--- src/rtl/bomb_timer_ctrl.sv ---
// Countdown sequencer for the bomb game: gates the 1 s tick generator, counts
// remaining time down, applies strike penalties and resolves exploded/defused.
module bomb_timer_ctrl #(
    parameter int START_MIN   = 5,
    parameter int START_SEC   = 0,
    parameter int PENALTY_SEC = 10
) (
    input  logic       clk,
    input  logic       rst,
    input  logic       start,
    input  logic       pause,
    input  logic       strike,
    input  logic       defuse,
    input  logic       uno_second,
    output logic       timer_en,
    output logic [3:0] min_tens,
    output logic [3:0] min_ones,
    output logic [3:0] sec_tens,
    output logic [3:0] sec_ones,
    output logic [2:0] state,
    output logic       exploded,
    output logic       defused
);

    typedef enum logic [2:0] {
        S_IDLE     = 3'd0,
        S_RUNNING  = 3'd1,
        S_PAUSED   = 3'd2,
        S_EXPLODED = 3'd3,
        S_DEFUSED  = 3'd4
    } state_t;

    localparam logic [12:0] LOAD_T = 13'(START_MIN * 60 + START_SEC);
    localparam logic [12:0] PEN_T  = 13'(PENALTY_SEC);
    localparam logic [3:0]  RST_MT = 4'(START_MIN / 10);
    localparam logic [3:0]  RST_MO = 4'(START_MIN % 10);
    localparam logic [3:0]  RST_ST = 4'(START_SEC / 10);
    localparam logic [3:0]  RST_SO = 4'(START_SEC % 10);

    state_t      state_q, state_d;
    logic [12:0] time_q, time_d;
    logic        timer_en_q, timer_en_d;
    logic        exploded_q, exploded_d;
    logic        defused_q, defused_d;
    logic [3:0]  min_tens_q, min_tens_d;
    logic [3:0]  min_ones_q, min_ones_d;
    logic [3:0]  sec_tens_q, sec_tens_d;
    logic [3:0]  sec_ones_q, sec_ones_d;

    logic [12:0] dec, rem;
    logic [6:0]  mins;
    logic [5:0]  secs;

    always_comb begin
        state_d = state_q;
        time_d  = time_q;
        dec     = '0;
        rem     = '0;
        case (state_q)
            S_IDLE: begin
                if (start) begin
                    time_d  = LOAD_T;
                    state_d = (LOAD_T == 13'd0) ? S_EXPLODED : S_RUNNING;
                end
            end
            S_RUNNING, S_PAUSED: begin
                // Strike and tick in one cycle combine into a single saturating subtract.
                dec = (strike ? PEN_T : 13'd0) +
                      ((uno_second && state_q == S_RUNNING) ? 13'd1 : 13'd0);
                rem = (time_q > dec) ? time_q - dec : 13'd0;
                if (defuse) begin
                    state_d = S_DEFUSED;
                end else if (dec != 13'd0 && rem == 13'd0) begin
                    time_d  = 13'd0;
                    state_d = S_EXPLODED;
                end else begin
                    time_d = rem;
                    if (state_q == S_RUNNING && pause)
                        state_d = S_PAUSED;
                    else if (state_q == S_PAUSED && start)
                        state_d = S_RUNNING;
                end
            end
            S_EXPLODED: time_d = 13'd0;
            S_DEFUSED:  ;
            default: begin
                state_d = S_IDLE;
                time_d  = LOAD_T;
            end
        endcase
    end

    // Digits are converted from the next count so they land on the same edge.
    always_comb begin
        mins       = 7'(time_d / 13'd60);
        secs       = 6'(time_d % 13'd60);
        min_tens_d = 4'(mins / 7'd10);
        min_ones_d = 4'(mins % 7'd10);
        sec_tens_d = 4'(secs / 6'd10);
        sec_ones_d = 4'(secs % 6'd10);
        timer_en_d = (state_d == S_RUNNING);
        exploded_d = (state_d == S_EXPLODED);
        defused_d  = (state_d == S_DEFUSED);
    end

    always_ff @(posedge clk or negedge rst) begin
        if (!rst) begin
            state_q    <= S_IDLE;
            time_q     <= LOAD_T;
            timer_en_q <= 1'b0;
            exploded_q <= 1'b0;
            defused_q  <= 1'b0;
            min_tens_q <= RST_MT;
            min_ones_q <= RST_MO;
            sec_tens_q <= RST_ST;
            sec_ones_q <= RST_SO;
        end else begin
            state_q    <= state_d;
            time_q     <= time_d;
            timer_en_q <= timer_en_d;
            exploded_q <= exploded_d;
            defused_q  <= defused_d;
            min_tens_q <= min_tens_d;
            min_ones_q <= min_ones_d;
            sec_tens_q <= sec_tens_d;
            sec_ones_q <= sec_ones_d;
        end
    end

    assign state    = state_q;
    assign timer_en = timer_en_q;
    assign exploded = exploded_q;
    assign defused  = defused_q;
    assign min_tens = min_tens_q;
    assign min_ones = min_ones_q;
    assign sec_tens = sec_tens_q;
    assign sec_ones = sec_ones_q;

endmodule

--- config.mk ---
export PLATFORM = asap7
export DESIGN_NAME = bomb_timer_ctrl
export DESIGN_NICKNAME = d
export VERILOG_FILES = /design/src/rtl/bomb_timer_ctrl.sv
export SDC_FILE = /design/constraint.sdc
export NUM_CORES = 1
export LEC_CHECK = 0
export BUFFER_PORTS_ARGS = -buffer_cell BUFx4_ASAP7_75t_R
export CAP_MARGIN = 20
export CELL_PAD_IN_SITES_DETAIL_PLACEMENT = 0
export CELL_PAD_IN_SITES_GLOBAL_PLACEMENT = 1
export CORE_AREA = 1 1 11.7 17.2
export CORNER = BC
export DETAILED_ROUTE_END_ITERATION = 12
export DIE_AREA = 0 0 12.7 18.2
export PLACE_DENSITY_LB_ADDON = 0.3
export SYNTH_ARGS = -nofsm -noshare
export SYNTH_HDL_FRONTEND = slang
export SYNTH_SLANG_ARGS = --single-unit
export TNS_END_PERCENT = 20
--- constraint.sdc ---
# times in ps, capacitances in fF
create_clock -name clk -period 630 [get_ports clk]
set_clock_uncertainty 10 [all_clocks]
set_input_delay 31.5 -clock clk [delete_from_list [all_inputs] [get_ports clk]]
set_output_delay 31.5 -clock clk [all_outputs]
set_load 5 [all_outputs]
==> results.yml, run 1 <==
route:
  drt_iter0_drc: 123
  detail_route.first_pass.iterations: 4
  drtAntennaViolNets: 0
  detail_route.wirelength_um: 1300
  drc_errors: 0
  routedWlPerCell_um: 1.86
  route.vias.total: 4664
  route.detailed.vias_per_inst: 6.70
floorplanning:
  die_width_um: 12.7
  design.die.area_um2: 231
  core_area_um2: 169
  chipHeight_um: 18.2
  floorplan.initialDensity: 0.347
  num_io_pins: 29
  floorplan.rows: 59
sta:
  slew_viol_final: 0
  timing.final.setup_violations: 0
  timing.final.crit_share: 0.980
  rsz0062_at_grt: "yes"
  hold-worst-slack_ps: 8.33
  worst-slew-pin-transition_ps: 73.7
  clock.fmax_mhz: 1620
  finalWorstPathRequiredPeriod_ps: 617
  number_of_failing_hold_endpoints_at_the_final_stage: 0
  worst_slack_ps: 12.7
  tns_ps: 0
  max-slew-margin-rel: 0.770
yosys:
  main_combinational_cell_family_by_area_after_synthesis: "compound AO/OA/AOI/OAI gates"
  synthFlopType: "DFFASRHQNx1_ASAP7_75t_R"
  seq_area_frac_synth: 0.207
  synth_area_um2: 58.7
  synth_fa_ha_area_frac: 0.0181
  postSynth.asyncResetShare: 1.00
  netlist-cell-type-count: 48
  synth-warning-count: 1
  syn-mean-instance-area_um2: 0.119
  synth_area_leaders: "DFFASRHQNx1_ASAP7_75t_R, AND2x2_ASAP7_75t_R, AO21x1_ASAP7_75t_R, NAND2x1_ASAP7_75t_R, AND3x1_ASAP7_75t_R"
  synth_compound_gate_area_share: 0.329
  synth_seq_cells: 32
  post-synth-top-area-fraction: 0.207
  post_synth_inst_count: 494
  yosys.area_share.simple: 0.316
  synth.largest_area_cell: "DFFASRHQNx1_ASAP7_75t_R"
  synth_xor_xnor_area_share: 0.0410
setup_path:
  worstRegToRegCells: 27
  worst-endpoint-required_ps: 649
  first_element_of_the_critical_path: "state[1]"
  endpoint_of_the_most_critical_setup_path: "sec_ones[1]"
  crit_path_max_fo: 7
  critPathCaptureType: "register"
  reg_to_reg_critical_path_startpoint: "state[1]"
  worst_ep_arrival_time_ps: 636
  cp_slowest_cell: "DFFASRHQNx1_ASAP7_75t_R"
  worst_r2r_endpoint: "sec_ones[1]"
  critPathLaunchType: "register"
  worst-setup-path-type: "register to register"
  timing.reg2reg.setup_slack_ps: 13
  timing.critical_path.slowest_cell_delay_ps: 47
final_layout:
  stdcell_area_um2: 69.2
  post_route_cells_drive_above_1_share: 0.401
  design.final.nets: 586
  most_common_cell_after_layout_fill_and_taps_aside: "INVx1_ASAP7_75t_R"
  most-common-layout-cells: "INVx1_ASAP7_75t_R, BUFx3_ASAP7_75t_R, AO21x1_ASAP7_75t_R"
  antennaDiodeCount: 0
  fillers: 907
  layout-area-overhead-vs-synth_pct: 17.8
  util_after_layout: 0.408
clock_tree:
  clk_path_buf_depth: 2
  clock_sink_count: 32
  worst_setup_hold_path_clk_slew_ps: 18
  cts.root.buffer_cell: "BUFx4_ASAP7_75t_R"
  worstSkewPairLatency_ps: 43
  tritoncts: "built"
  clock_tree.htree_level_count: 2
  cts_made_buffers: 5
grt:
  wire_length_of_the_first_global_routing_pass_um: 2100
  gr-usage-all-layers: 0.0686
  grtUsagem2: 0.119
  top_usage_layer: "M3"
  m4_usage: 0.00872
  grt_max_degree: 33
  grt_remaining_overflow: 0
  first_global_vias: 4556
  grt_use_m3: 0.180
power_and_ir_drop:
  p_leak_nw: 43.9
  peakVddDrop_mv: 8.26
  power_density_mw_per_mm2: 15000
placed_design:
  dp_slack_ps: -0.716
  place.detailed.hpwl_um: 1070
  gp_congestion: 0.552
  number_of_input_and_output_port_buffers_inserted: 27
  postPlaceCellArea_um2: 67.3
flow_run:
  maxCapViolations: 0
hold_path:
  classification_of_the_worst_slack_hold_path: "input pin to register"
run_status:
  status: "finished clean"
==> through the flow <==
stage          std cells  power, mW
2_1_floorplan        525      0.828
3_3_place_gp         679      0.940
3_5_place_dp         679      0.949
4_1_cts              688       1.01
5_1_grt              696       1.07
6_report             696       1.04
==> logic make-up (layout without fill, tap and decap cells) <==
logic type / count (synthesis) / in the layout
xor gates and xnor gates: 15 / 15
AOI/OAI and AO/OA: 159 / 159
buffers and inverters: 83 / 136
other: 2 / 33
DFF: 32 / 32
and+or+nand+nor: 196 / 196
adders and majority gates: 7 / 7
==> worst max-delay path, delay by kind of cell, from the launching register on <==
kind	cells	cell delay [ps]
compound gates	13	268
xor+xnor	1	27
fa+ha+maj	1	15
buf+inv	4	52
flops	1	47
simple gates	8	178
==> area by class of cell <==
type,count,area (um2),share of cell area
clock buffer,7,0.816,0.0118
tap,118,3.44,0.0497
inverter,54,2.55,0.0369
tie,33,1.44,0.0209
multi-input combinational,377,41.7,0.603
timing repair buffer,74,7.01,0.101
sequential,32,12.1,0.175
clock inverter,1,0.0729,0.00105
==> per-layer routing <==
| metal | wire, um | vias up |
|---|---|---|
| M1 | - | 1903 |
| M2 | 422 | 2616 |
| M3 | 806 | 120 |
| M4 | 38 | 25 |
| M5 | 30 | 0 |
| M6 | 0 | 0 |
| M7 | 0 | - |
==> registers in the layout (all words and copies together) (netlist names) <==
| register | count |
|---|---|
| timer_en | 1 |
| min_tens | 4 |
| time_q | 12 |
| min_ones | 4 |
| exploded | 1 |
| defused | 1 |
| sec_ones | 4 |
| state | 2 |
| sec_tens | 3 |
==> how the worst min path moves through the flow <==
stage	startpoint	endpoint	slack, ps	depth (start not counted)
floorplan	rst	min_ones[0]	-4	0
global placement	rst	sec_ones[2]	33	1
detailed placement	rst	sec_ones[2]	33	1
CTS	rst	sec_ones[2]	0.09	2
global route	defuse	defused	8	3
finish	defuse	defused	8	3
==> repair_timing <==
action,in CTS,in global routing
gates resized for setup,1,8
pin swaps,0,13
setup buffers,0,7
setup endpoints to repair,2,5
endpoints found under the hold margin,28,1
gates cloned,0,0
hold buffers,1,1
==> synth_stat cells, types with 4 or more instances <==
master / n
NAND2x1_ASAP7_75t_R: 38
AND4x1_ASAP7_75t_R: 10
AO211x2_ASAP7_75t_R: 5
BUFx3_ASAP7_75t_R: 4
AOI22x1_ASAP7_75t_R: 5
DFFASRHQNx1_ASAP7_75t_R: 32
OA211x2_ASAP7_75t_R: 14
OR5x1_ASAP7_75t_R: 4
BUFx2_ASAP7_75t_R: 18
AO21x1_ASAP7_75t_R: 38
NOR2x1_ASAP7_75t_R: 21
AND5x1_ASAP7_75t_R: 5
OA22x2_ASAP7_75t_R: 5
OA21x2_ASAP7_75t_R: 26
AO22x1_ASAP7_75t_R: 8
INVx2_ASAP7_75t_R: 5
OR2x2_ASAP7_75t_R: 13
XNOR2x2_ASAP7_75t_R: 14
AND2x2_ASAP7_75t_R: 39
AOI21x1_ASAP7_75t_R: 10
OAI21x1_ASAP7_75t_R: 14
BUFx6f_ASAP7_75t_R: 7
AO32x1_ASAP7_75t_R: 8
AO221x1_ASAP7_75t_R: 10
MAJx2_ASAP7_75t_R: 5
AND3x1_ASAP7_75t_R: 33
OR3x1_ASAP7_75t_R: 12
INVx1_ASAP7_75t_R: 47
AOI221x1_ASAP7_75t_R: 4
OR4x1_ASAP7_75t_R: 9
==> report_power, final <==
| part | internal (mW) | switching (mW) | leakage, nW | total [mW] |
|---|---|---|---|---|
| clock | 0.0325 | 0.0288 | 0.701 | 0.0613 |
| sequential | 0.0974 | 0.0138 | 3.46 | 0.111 |
| combinational | 0.416 | 0.448 | 39.7 | 0.864 |
No activity file was read; power rests on OpenSTA's default activity.
==> run 2: changes to the inputs <==
CTS_BUF_LIST = BUFx16f_ASAP7_75t_R   (was unset)
==> run 2 against run 1 <==
  * Critical path type unchanged
  * Power grew 3.3%
  * Critical endpoint unchanged
  * Fmax up 0.40%
  * Sequential power about the same
==> results.yml, run 2 (synthesized netlist as in run 1, its figures left out) <==
route:
  wl_m3_um: 801
  drtAntennaViolNets: 0
  drt_iter0_drc: 104
  route.vias.total: 4734
  drc_errors: 0
  detail_route.first_pass.iterations: 4
  detail_route.wirelength_um: 1300
  route.detailed.vias_per_inst: 6.82
  routed-wl-m4_um: 40
  routedWlPerCell_um: 1.87
  drt-m2-wl_um: 422
sta:
  clock.fmax_mhz: 1630
  worst_slack_ps: 15.1
  worst-slew-pin-transition_ps: 73.4
  hold-worst-slack_ps: 10.7
  max-slew-margin-rel: 0.770
  finalWorstPathRequiredPeriod_ps: 615
  rsz0062_at_grt: "no"
  number_of_failing_hold_endpoints_at_the_final_stage: 0
  slew_viol_final: 0
  timing.final.setup_violations: 0
  timing.final.crit_share: 0.976
final_layout:
  layout.cells.non_filler: 694
  largest_register_ffs: 12
  layout-area-overhead-vs-synth_pct: 18.9
  stdcell_area_um2: 69.8
  register_area_um2: 12.1
  multi_input_area_um2: 41.7
  design.final.nets: 584
  fillers: 902
  most_common_cell_after_layout_fill_and_taps_aside: "INVx1_ASAP7_75t_R"
  most-common-layout-cells: "INVx1_ASAP7_75t_R, BUFx3_ASAP7_75t_R, AO21x1_ASAP7_75t_R"
  max_flop_register: "time_q"
  antennaDiodeCount: 0
  post_route_cells_drive_above_1_share: 0.398
floorplanning:
  floorplan.initialDensity: 0.347
  num_io_pins: 29
  design.die.area_um2: 231
  die_width_um: 12.7
  chipHeight_um: 18.2
  floorplan.rows: 59
  core_area_um2: 169
setup_path:
  cp_slowest_cell: "DFFASRHQNx1_ASAP7_75t_R"
  timing.critical_path.slowest_cell_delay_ps: 44
  worst_ep_arrival_time_ps: 622
  cp_common_cell: "AND2x4_ASAP7_75t_R"
  worst-endpoint-required_ps: 637
  crit_path_max_fo: 6
  worst-setup-path-type: "register to register"
  critPathCaptureType: "register"
  critPathLaunchType: "register"
placed_design:
  place.detailed.hpwl_um: 1070
  postPlaceCellArea_um2: 67.3
  dp_slack_ps: -0.716
  dp.cells: 679
  number_of_input_and_output_port_buffers_inserted: 27
  gp_congestion: 0.552
clock_tree:
  clock_sink_count: 32
  clock_tree.htree_level_count: 2
  worst_setup_hold_path_clk_slew_ps: 8
  cts.root.buffer_cell: "BUFx16f_ASAP7_75t_R"
  worstSkewPairLatency_ps: 32
  tritoncts: "built"
  cts_made_buffers: 5
  clk_path_buf_depth: 2
grt:
  wire_length_of_the_first_global_routing_pass_um: 2100
  gr-usage-all-layers: 0.0687
  grt_remaining_overflow: 0
  grt_max_degree: 33
  first_global_vias: 4557
run_status:
  status: "finished clean"
hold_path:
  classification_of_the_worst_slack_hold_path: "input pin to async pin"
flow_run:
  maxCapViolations: 0
power_and_ir_drop:
  p_leak_nw: 44.7
  peakVddDrop_mv: 8.73
  power_density_mw_per_mm2: 15300
## run 2: changes by cell type in the layout (fill, tap and decap cells not counted)
cell,previous run,this run
BUFx2_ASAP7_75t_R,3,1
INVx1_ASAP7_75t_R,45,46
INVx2_ASAP7_75t_R,6,8
BUFx12_ASAP7_75t_R,1,0
INVx3_ASAP7_75t_R,3,2
BUFx4_ASAP7_75t_R,32,27
BUFx16f_ASAP7_75t_R,0,5
BUFx6f_ASAP7_75t_R,3,2
## run 2: routing by layer
| metal | vias to the layer above | share of wire | track usage |
|---|---|---|---|
| M7 | - | 0 | 0 |
| M6 | 0 | 0 | 0 |
| M5 | 0 | 0.025 | 0.0175 |
| M4 | 32 | 0.031 | 0.00872 |
| M3 | 153 | 0.62 | 0.180 |
| M2 | 2650 | 0.33 | 0.119 |
| M1 | 1899 | - | - |
## run 2: power breakdown
part	total, mW	switching, mW	internal [mW]
Clock	0.110	0.0361	0.0737
Sequential	0.112	0.0138	0.0981
Combinational	0.849	0.445	0.404
## run 2: through the flow
step / power, mW / TNS (ps) / utilization
finish: 1.07 / 0 / 0.412
global route: 1.11 / 0 / 0.412
CTS: 1.06 / 0 / 0.408
detailed placement: 0.949 / -0.716 / 0.397
global placement: 0.940 / 0 / 0.397
floorplan: 0.828 / 0 / -
## run 2: final timing paths
kind	from	to	slack, ps	cells past startpoint
setup / recovery	state[1]	sec_ones[1]	15	27
hold / removal	rst	sec_ones[2]	11	2
setup reg to reg	state[1]	sec_ones[1]	15	27
hold reg to reg	time_q[6]	time_q[6]	40	1
max in group asynchronous	rst	time_q[8]	557	2
min in group clk	defuse	defused	21	3
## run 2: timing repair
action / CTS / global route
setup endpoints to repair: 1 / 5
pin swaps: 0 / 13
resized for setup: 1 / 7
hold endpoints to repair: 3 / 0
setup buffers: 0 / 7
hold buffers: 1 / 0
## run 2: final cells by class
cell class / instances / area share
well taps: 118 / 0.0493
repair buffers: 72 / 0.0973
clock inverters: 3 / 0.00251
multi-input cells: 377 / 0.597
flip-flops and latches: 32 / 0.174
tie cells: 33 / 0.0207
inverters: 54 / 0.0363
clock buffers: 5 / 0.0230
## run 2: critical path, delay by kind of cell, from the launching register on
kind | cells | cell delay (ps)
compound gates | 11 | 236
flops | 1 | 44
xor+xnor | 2 | 52
simple gates | 9 | 192
buf+inv | 4 | 46
fa+ha+maj | 1 | 15
==> run 3: changes to the inputs <==
clock period = 520 ps   (was 630 ps; I/O delays follow)
==> run 3 against run 2 <==
  * The run now ends with setup timing unresolved
  * Routed wire length is 7.1% higher
  * Setup slack worse by 97 ps
  * Power is 41% higher
  * Largest cell class unchanged
==> results.yml, run 3 (synthesized netlist as in run 1, its figures left out) <==
final_layout:
  register_area_um2: 12.1
  layout-area-overhead-vs-synth_pct: 36.6
  multi_input_area_um2: 42.4
  stdcell_area_um2: 80.2
  post_route_cells_drive_above_1_share: 0.511
  most_common_cell_after_layout_fill_and_taps_aside: "BUFx3_ASAP7_75t_R"
  most-common-layout-cells: "BUFx3_ASAP7_75t_R, INVx1_ASAP7_75t_R, AND2x2_ASAP7_75t_R"
  fillers: 893
  design.final.nets: 689
  antennaDiodeCount: 0
  largest_register_ffs: 12
  util_after_layout: 0.473
  max_flop_register: "time_q"
placed_design:
  gp_congestion: 0.581
  postPlaceCellArea_um2: 76.7
  place.detailed.hpwl_um: 1160
  number_of_input_and_output_port_buffers_inserted: 27
sta:
  timing.final.crit_share: 1.16
  hold-worst-slack_ps: 6.04
  worst_slack_ps: -81.9
  number_of_failing_hold_endpoints_at_the_final_stage: 0
  max-slew-margin-rel: 0.769
  clock.fmax_mhz: 1660
  timing.final.setup_violations: 12
  worst-slew-pin-transition_ps: 73.9
  slew_viol_final: 0
  finalWorstPathRequiredPeriod_ps: 602
  rsz0062_at_grt: "yes"
clock_tree:
  cts_made_buffers: 5
  clk_path_buf_depth: 2
  tritoncts: "built"
  clock_tree.htree_level_count: 2
  worstSkewPairLatency_ps: 32
  cts.root.buffer_cell: "BUFx16f_ASAP7_75t_R"
  clock_sink_count: 32
  worst_setup_hold_path_clk_slew_ps: 8
power_and_ir_drop:
  p_int_uw: 866
  clkPwrFrac: 0.088
  p_leak_nw: 57.1
  power.total_mw: 1.51
  pwr-share-seq: 0.088
  peakVddDrop_mv: 10.9
  power_density_mw_per_mm2: 18800
  power.switching_uw: 645
  power.switching_fraction: 0.427
  power_frac_comb: 0.824
setup_path:
  critPathLaunchType: "register"
  worst_ep_arrival_time_ps: 609
  critPathCaptureType: "register"
  worst-setup-path-type: "register to register"
  worst-endpoint-required_ps: 527
  cp_slowest_cell: "DFFASRHQNx1_ASAP7_75t_R"
  worstRegToRegCells: 24
  cells_along_the_critical_path: "AND2x4, AND3x4, BUFx3, AO221x1, BUFx3, AND3x1, XNOR2x2, AOI21x1, BUFx6f, OA211x2, OR5x1, AND3x4, OA21x2, OR4x2, AO221x1, AO21x2, AO22x2, OA211x2, AOI211x1, INVx3, AO22x2, MAJx2, OA22x2, AOI22x1"
  crit_path_max_fo: 9
  reg_to_reg_critical_path_startpoint: "state[1]"
  number_of_buffers_and_inverters_on_the_critical_path: 4
  cell_family_with_most_cp_delay: "compound AO/OA/AOI/OAI gates"
  timing.critical_path.slowest_cell_delay_ps: 44
  timing.reg2reg.setup_slack_ps: -82
  worst_r2r_endpoint: "sec_ones[2]"
route:
  wl_m3_um: 876
  detail_route.wirelength_um: 1390
  drt_iter0_drc: 54
  route.detailed.vias_per_inst: 6.45
  detail_route.first_pass.iterations: 2
  drc_errors: 0
  routed-wl-m4_um: 40
  route.vias.total: 5156
  drtAntennaViolNets: 0
  routedWlPerCell_um: 1.74
  drt-m2-wl_um: 444
floorplanning:
  chipHeight_um: 18.2
  design.die.area_um2: 231
  num_io_pins: 29
  floorplan.initialDensity: 0.347
  core_area_um2: 169
  floorplan.rows: 59
  die_width_um: 12.7
grt:
  grt_remaining_overflow: 0
  grt_max_degree: 33
  gr-usage-all-layers: 0.0740
  wire_length_of_the_first_global_routing_pass_um: 2260
  first_global_vias: 5051
run_status:
  violated_checks: "setup timing"
  status: "finished, violations left"
flow_run:
  maxCapViolations: 0
hold_path:
  classification_of_the_worst_slack_hold_path: "input pin to async pin"
-- run 3: cell count changes in the layout (fill, tap and decap cells not counted), sizes merged --
cell and change:
BUF +105
-- run 3: cell type report --
| class | instances | area share |
|---|---|---|
| multi-input combinational | 377 | 0.529 |
| timing repair buffer | 177 | 0.204 |
| sequential | 32 | 0.151 |
| tap | 118 | 0.0429 |
| inverter | 54 | 0.0325 |
| clock buffer | 5 | 0.0200 |
| tie | 33 | 0.0180 |
| clock inverter | 3 | 0.00218 |
-- run 3: per-stage QoR --
| step | cells | setup slack [ps] | TNS (ps) |
|---|---|---|---|
| floorplan | 525 | -106 | -893 |
| global placement | 781 | -90.9 | -802 |
| detailed placement | 781 | -96.6 | -877 |
| CTS | 794 | -82.2 | -674 |
| global route | 799 | -96.5 | -867 |
| finish | 799 | -81.9 | -687 |
-- run 3: worst max-delay path by stage --
stage | slack [ps] | cells past startpoint | from | to
6_report | -82 | 24 | state[1] | sec_ones[2]
3_5_place_dp | -97 | 26 | state[1] | sec_ones[3]
2_1_floorplan | -106 | 28 | state[1] | sec_ones[2]
3_3_place_gp | -91 | 27 | state[1] | sec_ones[2]
5_1_grt | -96 | 27 | state[0] | sec_ones[2]
4_1_cts | -82 | 24 | state[1] | sec_ones[2]
-- run 3: what timing repair did --
| item | in CTS | in global routing |
|---|---|---|
| pin swaps | 16 | 16 |
| gates resized for setup | 20 | 6 |
| endpoints found under the hold margin | 26 | 0 |
| hold buffers | 1 | 0 |
| endpoints found under the setup margin | 12 | 12 |
| setup buffers | 4 | 5 |
-- run 3: power by group through the flow --
| stage | combinational [mW] | clock [mW] | sequential (mW) |
|---|---|---|---|
| floorplan | 0.875 | 0 | 0.134 |
| CTS | 1.24 | 0.135 | 0.133 |
| detailed placement | 1.21 | 0 | 0.135 |
| global placement | 1.20 | 0 | 0.134 |
| finish | 1.24 | 0.134 | 0.133 |
| global route | 1.29 | 0.138 | 0.135 |
-- run 3: per-layer routing --
layer  global-route usage  vias up  share of wire
M2                  0.126     2872           0.32
M5                 0.0159        0          0.019
M4                0.00786       25          0.029
M6                      0        0              0
M3                  0.199      150           0.63
M7                      0        -              0
M1                      -     2109              -
-- run 3: worst reg2reg max path: stages (launching register included) --
cell	delay (ps)
DFFASRHQNx1_ASAP7_75t_R	44
AND2x4_ASAP7_75t_R	17
AND3x4_ASAP7_75t_R	21
BUFx3_ASAP7_75t_R	13
AO221x1_ASAP7_75t_R	24
BUFx3_ASAP7_75t_R	20
AND3x1_ASAP7_75t_R	21
XNOR2x2_ASAP7_75t_R	23
AOI21x1_ASAP7_75t_R	13
BUFx6f_ASAP7_75t_R	19
OA211x2_ASAP7_75t_R	24
OR5x1_ASAP7_75t_R	37
AND3x4_ASAP7_75t_R	27
OA21x2_ASAP7_75t_R	16
OR4x2_ASAP7_75t_R	36
AO221x1_ASAP7_75t_R	28
AO21x2_ASAP7_75t_R	21
AO22x2_ASAP7_75t_R	21
OA211x2_ASAP7_75t_R	27
AOI211x1_ASAP7_75t_R	27
INVx3_ASAP7_75t_R	13
AO22x2_ASAP7_75t_R	32
MAJx2_ASAP7_75t_R	24
OA22x2_ASAP7_75t_R	20
AOI22x1_ASAP7_75t_R	10
